File: config.mk
export PLATFORM = asap7
export DESIGN_NAME = ransac_inlier_scorer
export DESIGN_NICKNAME = d
export VERILOG_FILES = /design/src/rtl/ransac_fixed_pkg.sv /design/src/rtl/ransac_inlier_scorer_inlier_counter.sv /design/src/rtl/ransac_inlier_scorer.sv
export SDC_FILE = /design/constraint.sdc
export NUM_CORES = 1
export LEC_CHECK = 0
export ABC_AREA = 1
export BUFFER_PORTS_ARGS = -buffer_cell BUFx3_ASAP7_75t_R
export CORE_MARGIN = 3
export CORE_UTILIZATION = 30
export CORNER = BC
export DETAILED_ROUTE_END_ITERATION = 16
export GPL_ROUTABILITY_DRIVEN = 0
export SKIP_LAST_GASP = 1
export SLEW_MARGIN = 20
export SYNTH_ARGS = -nofsm -noshare
export SYNTH_HDL_FRONTEND = slang
export SYNTH_HIERARCHICAL = 1
export SYNTH_MINIMUM_KEEP_SIZE = 0
export SYNTH_SLANG_ARGS = --single-unit
File: constraint.sdc
# times in ps, capacitances in fF
create_clock -name clock -period 1130 [get_ports clock]
set_input_delay 169.5 -clock clock [delete_from_list [all_inputs] [get_ports clock]]
set_output_delay 169.5 -clock clock [all_outputs]
set_load 2 [all_outputs]
File: src/rtl/ransac_fixed_pkg.sv
// Shared fixed-point types for the RANSAC plane pipeline, plus the scorer FSM
// state type and the counter-width helpers.
package ransac_fixed;

  // Q8.8 signed fixed point
  typedef logic signed [15:0] fixed_t;

  typedef struct packed {
    fixed_t a;
    fixed_t b;
    fixed_t c;
    fixed_t d;
  } plane_t;

  typedef enum logic [1:0] {
    ST_IDLE,
    ST_SCORING,
    ST_DONE
  } scorer_state_t;

  // bits needed to hold values 0..n inclusive
  function automatic int unsigned count_width(input int unsigned n);
    return $clog2(n + 1);
  endfunction

endpackage

File: src/rtl/ransac_inlier_scorer_inlier_counter.sv
// Per-candidate inlier counter: threshold compare, saturating count, and a
// flush back to zero on the last point of each candidate.
module inlier_counter
  import ransac_fixed::*;
#(
  parameter int unsigned max_points = 4096,
  parameter int unsigned count_bits = count_width(max_points)
) (
  input  logic                  clock,
  input  logic                  reset,
  input  logic                  clear,
  input  logic                  sample,
  input  logic                  last_i,
  input  fixed_t                distance,
  input  fixed_t                threshold,
  output logic [count_bits-1:0] total
);

  logic [count_bits-1:0] count;
  logic                  hit;

  assign hit = (distance <= threshold);

  // total includes the point presented this cycle, so a commit can use it directly
  always_comb begin
    total = count;
    if (hit && (count != count_bits'(max_points)))
      total = count + 1'b1;
  end

  always_ff @(posedge clock or posedge reset) begin
    if (reset)
      count <= '0;
    else if (clear)
      count <= '0;
    else if (sample)
      count <= last_i ? '0 : total;
  end

endmodule

File: src/rtl/ransac_inlier_scorer.sv
// RANSAC inlier scorer: counts inliers per candidate plane and tracks the best.
// Optional early exit enabled by defining RANSAC_SCORER_EARLY_EXIT_EN.
module ransac_inlier_scorer
  import ransac_fixed::*;
#(
  parameter int unsigned max_points       = 4096,
  parameter int unsigned max_iterations   = 64,
  parameter int unsigned early_exit_count = 3072,
  localparam int unsigned count_bits      = count_width(max_points),
  localparam int unsigned iter_bits       = count_width(max_iterations)
) (
  input  logic                  clock,
  input  logic                  reset,
  input  logic                  start,
  input  fixed_t                threshold,
  input  logic                  valid_i,
  input  fixed_t                distance,
  input  plane_t                plane,
  input  logic                  last_i,
  output logic                  score_valid,
  output logic [count_bits-1:0] score,
  output plane_t                best_plane,
  output logic [count_bits-1:0] best_count,
  output logic [iter_bits-1:0]  iteration,
  output logic                  busy,
  output logic                  done
);

`ifdef RANSAC_SCORER_EARLY_EXIT_EN
  localparam logic early_exit_on = 1'b1;
`else
  localparam logic early_exit_on = 1'b0;
`endif

  scorer_state_t         state, next_state;
  logic                  sample, commit, last_iter, early_hit;
  logic [count_bits-1:0] total;
  logic [iter_bits-1:0]  iter_next;

  // start takes priority: a sample arriving with start is dropped
  assign sample    = (state == ST_SCORING) && valid_i && !start;
  assign commit    = sample && last_i;
  assign iter_next = iteration + 1'b1;
  assign last_iter = (iter_next == iter_bits'(max_iterations));
  assign early_hit = early_exit_on && (32'(total) >= early_exit_count);

  inlier_counter #(
    .max_points (max_points),
    .count_bits (count_bits)
  ) u_counter (
    .clock     (clock),
    .reset     (reset),
    .clear     (start),
    .sample    (sample),
    .last_i    (last_i),
    .distance  (distance),
    .threshold (threshold),
    .total     (total)
  );

  always_comb begin
    next_state = state;
    case (state)
      ST_IDLE:    if (start) next_state = ST_SCORING;
      ST_SCORING: if (start) next_state = ST_SCORING;
                  else if (commit && (last_iter || early_hit)) next_state = ST_DONE;
      ST_DONE:    if (start) next_state = ST_SCORING;
      default:    next_state = ST_IDLE;
    endcase
  end

  always_ff @(posedge clock or posedge reset) begin
    if (reset)
      state <= ST_IDLE;
    else
      state <= next_state;
  end

  always_ff @(posedge clock or posedge reset) begin
    if (reset) begin
      score_valid <= 1'b0;
      score       <= '0;
      best_plane  <= '0;
      best_count  <= '0;
      iteration   <= '0;
    end else begin
      score_valid <= 1'b0;
      if (start) begin
        best_plane <= '0;
        best_count <= '0;
        iteration  <= '0;
      end else if (commit) begin
        score       <= total;
        score_valid <= 1'b1;
        iteration   <= iter_next;
        if (total > best_count) begin
          best_count <= total;
          best_plane <= plane;
        end
      end
    end
  end

  assign busy = (state == ST_SCORING);
  assign done = (state == ST_DONE);

endmodule
### Word level (Yosys, flattened, before mapping)

Index checks and enable logic that the tools add are counted.

| word-level totals | value |
|---|---|
| input port bits | 101 |
| output and inout bits | 100 |
| word-level logic and storage cells | 53 |
| flip-flop bits (word level) | 113 |

| operators by class | value |
|---|---|
| equality and inequality tests | 6 |
| reductions and logical operators | 14 |
| order comparisons | 2 |
| $add $sub $neg | 2 |
| bitwise operators | 1 |
| mux-type cells | 18 |

Operators with widths:

| cell | count |
|---|---|
| $mux W64 | 3 |
| $mux W13 | 7 |
| $le A16 B16 Y1 | 1 |
| $mux W7 | 2 |
| $add A13 B1 Y13 const B | 1 |
| $gt A13 B13 Y1 | 1 |
| $ne A13 B13 Y1 const B | 1 |
| $add A7 B1 Y7 const B | 1 |
| $eq A7 B7 Y1 const B | 1 |
| $mux W2 | 3 |
| $reduce_and A2 Y1 | 3 |
| $reduce_bool A2 Y1 | 3 |
| $logic_and A1 B1 Y1 | 5 |
| $pmux W2 S2 | 1 |
| $ne A3 B2 Y1 const B | 1 |
| $eq A2 B1 Y1 const B | 1 |
| $eq A2 B2 Y1 const B | 1 |
| $logic_not A2 Y1 | 1 |
| $mux W1 | 2 |
| $ne A2 B1 Y1 const B | 1 |
| $reduce_or A2 Y1 | 1 |
| $logic_not A1 Y1 | 1 |
| $not A1 Y1 | 1 |

### Depth between registers and ports, before layout

| depth | value |
|---|---|
| depth after elaboration | 8 |
| depth in mapped cells | 23 |
| mapped depth without buffers | 20 |

### By module

Netlist, hierarchy kept.

By module, submodules not included:

| module | times used | area each (µm²) | seq. area each (µm²) | cells an instance |
|---|---|---|---|---|
| ransac_inlier_scorer | 1 | 73.819 | 37.908 | 514 |
| inlier_counter | 1 | 32.061 | 4.928 | 297 |

### Worst setup path before layout

Ideal clock, no wire load.

| path | value |
|---|---|
| path type | input-to-reg |
| start | in distance[15] |
| end | reg best_count[12] |
| path buffers | 3 |
| slack | 645.0 ps |
| required time | 1114.5 ps |
| cell stages on the path | 19 |
| data arrival time | 469.5 ps |
| setup time | 15.5 ps |
| path through | XNOR2x2 -> NAND2x1 -> NOR2x1 -> NAND2x1 -> OAI21x1 -> AOI21x1 -> BUFx6f -> OAI21x1 -> NAND2x1 -> INVx1 -> XNOR2x2 -> NOR2x1 -> NAND2x1 -> NOR2x1 -> AOI21x1 -> OAI21x1 -> BUFx3 -> BUFx3 -> OAI21x1 |

| between the ends | value |
|---|---|
| cells in the longest elaborated chain, start to end | 6 |
| elaborated cells on any way between the ends | 9 |
| those cells by class | order compare: 2; mux: 4; reduce/logical: 3 |

Ends and longest elaborated chain:

| what | RTL line | text |
|---|---|---|
| start, declared | ransac_inlier_scorer.sv:17 | `input fixed_t distance,` |
| $le A16 B16 Y1 (*) | ransac_inlier_scorer_inlier_counter.sv:22 | `assign hit = (distance <= threshold);` |
| $logic_and A1 B1 Y1 (*) | ransac_inlier_scorer_inlier_counter.sv:27 | `if (hit && (count != count_bits'(max_points)))` |
| $mux W13 (*) | ransac_inlier_scorer_inlier_counter.sv:27 |  |
| net total[12] | ransac_inlier_scorer.sv:37 | `logic [count_bits-1:0] total;` |
| $gt A13 B13 Y1 / $mux W13 (equally long branches) | ransac_inlier_scorer.sv:96 | `if (total > best_count) begin` |
| $reduce_bool A2 Y1 (no line) / $mux W13 (equally long branches) | -- |  |
| $reduce_and A2 Y1 (no line) / $mux W13 (equally long branches) | -- |  |
| end signal, assigned | ransac_inlier_scorer.sv:97 | `best_count <= total;` |
| end, declared | ransac_inlier_scorer.sv:23 | `output logic [count_bits-1:0] best_count,` |

Mark *: on every way through the listed nets, which the timed path passes. The rest lies on a longest branch. The select of a mux whose other input is x is not followed.
A chain may end at the register's enable or synchronous reset.

### Worst setup path in the final report

| path | value |
|---|---|
| start | in threshold[15] |
| end | reg best_plane[21] (netlist bit) |

| between the ends | value |
|---|---|
| cells in the longest elaborated chain, start to end | 6 |

Ends and longest elaborated chain:

| what | RTL line | text |
|---|---|---|
| start, declared | ransac_inlier_scorer.sv:15 | `input fixed_t threshold,` |
| $le A16 B16 Y1 | ransac_inlier_scorer_inlier_counter.sv:22 |  |
| $logic_and A1 B1 Y1 | ransac_inlier_scorer_inlier_counter.sv:27 |  |
| $mux W13 | ransac_inlier_scorer_inlier_counter.sv:27 |  |
| net total[7] | ransac_inlier_scorer.sv:37 |  |
| $gt A13 B13 Y1 | ransac_inlier_scorer.sv:96 |  |
| $reduce_bool A2 Y1 (no line) | -- |  |
| $reduce_and A2 Y1 (no line) | -- |  |
| end signal, assigned | ransac_inlier_scorer.sv:98 | `best_plane <= plane;` |
| end, declared | ransac_inlier_scorer.sv:22 | `output plane_t best_plane,` |

The timed path passes the listed nets, and every way through them passes these cells.

==> impl_metrics.tcl <==
set metrics [dict create \
    outcome "finished clean" \
    critPathRequiredTime_ps 1172 \
    clockBufferDepth 2 \
    grt_pass1_vias 7021 \
    die_area_um2 614 \
    cap_violations 0 \
    post_cts_resized 0 \
    drt_first_pass_iters 4 \
    synth_ff_type "DFFASRHQNx1" \
    viasPerCell 5.97 \
    grt_setup_unrepaired "no" \
    critPathKind "in2reg" \
    syn_area_um2 106 \
    relSlewSlack_pct 41.6 \
    critPathLaunchType "primary input" \
    syn_area_per_cell_um2 0.131 \
    start_util_pct 30.8 \
    cts_tree "built" \
    tightest_slew_ps 187 \
    stdcell_area_um2 136 \
    die_h_um 24.8 \
    nets 1220 \
    track_usage_pct 5.38 \
    clock_skew_ps 4.48 \
    cts_post_setup_buffers_inserted 0 \
    maxSlewViolCount 0 \
    tns_ps 0 \
    core-area_um2 344 \
    grt_pass1_wl_mm 4.13 \
    cts_root_buf "BUFx4" \
    fin_util_pct 39.5 \
    routed_wl_mm 2.72 \
    htree_levels 4 \
    area_delta_synth_final_pct 28.2 \
    max_freq_mhz 1790 \
    period_share_pct 49.4 \
    crit_fanout 48 \
    hold_class "reg2reg" \
    worst_slack_ps 572 \
    power.leakage_nw 75.3 \
    synth_cells 811 \
    n_fill_cell 1768 \
    n_antenna_cell 0 \
    row_count 68 \
    multiInputGateArea_um2 53.1 \
    cp.arrival_ps 600 \
    end_kind "register" \
    finalSetupViolations 0 \
    fin_crit_ps 558 \
    wl_per_cell_um 2.15 \
    vdd_drop_max_mv 0.807 \
    synth.top_cell.area_share_pct 40.5 \
    placed_cell_area_um2 130 \
    synth_area_leaders "DFFASRHQNx1 40%, NAND2x1 14%, OAI21x1 13%" \
    hold_viol_final 0 \
    critical_path.slowest_cell "AOI21x1" \
    crit_path_cell_trace "BUFx3 -> XNOR2x2 -> NAND2x1 -> NOR2x1 -> NAND2x1 -> OAI21x1 -> AOI21x1 -> NOR2x1 -> INVx1 -> NAND2x1 -> INVx1 -> XNOR2x2 -> NOR2x1 -> NAND2x1 -> NOR2x1 -> OAI21x1 -> AOI21x1 -> BUFx6f -> BUFx16f -> NAND2x1 -> OAI21x1" \
    holdBufCountCts 0 \
    ys_ff_latch 113 \
    cts.sinks 113 \
    die_x_um 24.8 \
    detailed_place_hpwl_mm 2.22 \
    clkTransAtPathRegs_ps 11 \
    drtIter0Drc 127 \
    slowest_delay_ps 49 \
    ant_nets 0 \
    drc 0 \
    yosysSeqAreaShare_pct 40.5 \
    cp_common_cell "NAND2x1" \
    clk_latency_ps 63 \
    async_flop_share_pct 100 \
    regArea_um2 42.8 \
    grt_overflow 0 \
    ys_warn_count 33 \
    power_mw 0.384 \
    io-pin-count 201 \
    layout-drive-gt1-share_pct 26.6 \
    synth_top_area_cell "DFFASRHQNx1" \
    p_per_area_mw_per_mm2 2830 \
    post-place-ws_ps 529 \
    grt_max_degree 67 \
    numCtsBuffers 17 \
    portBuffers 200 \
    ys_types 32 \
    num_vias 7567 \
]
-- cell usage in the layout, fill, tap and decap left out, types with 6 or more instances in the layout --
cell type	count
NAND2x1	165
NAND3x1	8
TIEHIx1	113
BUFx3	203
DFFASRHQNx1	113
XOR2x1	6
XNOR2x2	26
INVx1	162
AOI21x1	19
AND3x1	22
NOR2x1	68
BUFx10	16
XOR2x2	15
AO21x1	19
OAI21x1	120
-- cell type report --
cell class	instances	share of cell area, %
repair buffers	206	13.5
well taps	136	2.92
inverters	168	5.50
clock inverters	10	0.666
flip-flops and latches	113	31.6
multi-input cells	500	39.1
clock buffers	22	3.10
tie cells	113	3.64
-- registers in the layout, summed over array words and instances, names as in the netlist --
name	count
best_count	13
best_plane	64
iteration	7
score	13
score_valid	1
state	2
u_counter/count	13
-- critical path: cells and delay by family --
kind	cells	cell delay, ps
xor gates and xnor gates	2	61
AOI/OAI and AO/OA	5	116
and+or+nand+nor	9	114
buffers and inverters	5	93
-- power breakdown --
| group | internal [mW] | total, mW | switching (mW) |
|---|---|---|---|
| logic | 0.0409 | 0.0986 | 0.0577 |
| registers | 0.0991 | 0.105 | 0.00562 |
| clock network | 0.109 | 0.181 | 0.0718 |
| total | 0.249 | 0.384 | 0.135 |
-- final timing paths --
path / start / endpoint / slack (ps) / depth (start not counted)
setup / recovery: threshold[15] / best_plane[21] / 572 / 21
hold / removal: best_plane[30] / best_plane[30] / 38 / 1
setup reg to reg: u_counter/count[12] / best_plane[21] / 659 / 18
hold reg to reg: best_plane[30] / best_plane[30] / 38 / 1
max in group asynchronous: reset / best_plane[7] / 868 / 3
min in group asynchronous: reset / u_counter/count[5] / 127 / 2
-- Yosys cell counts (2+ instances only) --
library cell    n
NOR2x2          2
XOR2x2         15
BUFx3           4
DFFASRHQNx1   113
OR4x1           2
XOR2x1          6
AO21x1         19
OA21x2          2
BUFx6f          3
XNOR2x2        26
NAND2x1       165
AND2x2          5
INVx2           4
NAND2x2         5
XNOR2x1         4
TIEHIx1         2
AND4x1          5
NOR2x1         68
AND3x1         22
BUFx2          18
AOI21x1        19
NAND3x1         8
INVx1         163
OR3x1           2
OAI21x1       120
BUFx4f          3
-- routing by layer --
metal | global-route usage (%) | up-vias | share of wire, % | wire [µm]
M1 | - | 2950 | - | -
M6 | 0 | 0 | 0 | 0
M7 | 0 | - | 0 | 0
M5 | 2.31 | 0 | 6.2 | 169
M2 | 12.3 | 4083 | 41 | 1120
M3 | 9.18 | 416 | 41 | 1120
M4 | 2.82 | 118 | 11 | 311
-- cells by family (layout without fill, tap and decap cells) --
group           after synthesis  after routing  share of synthesized area [%]
compound gates              163            163                           17.5
xor+xnor                     51             51                           7.86
buf+inv                     196            406                           9.35
flops                       113            113                           40.5
other cells                   2            113                         0.0826
simple gates                286            286                           24.8
-- stage by stage --
step | instances | hold slack (ps)
5_1_grt | 1268 | 38.9
3_3_place_gp | 1234 | 37.8
4_1_cts | 1267 | 38.3
3_5_place_dp | 1235 | 38.1
2_1_floorplan | 922 | 36.9
6_report | 1268 | 38.1
Power figures use the tool's default switching activity.
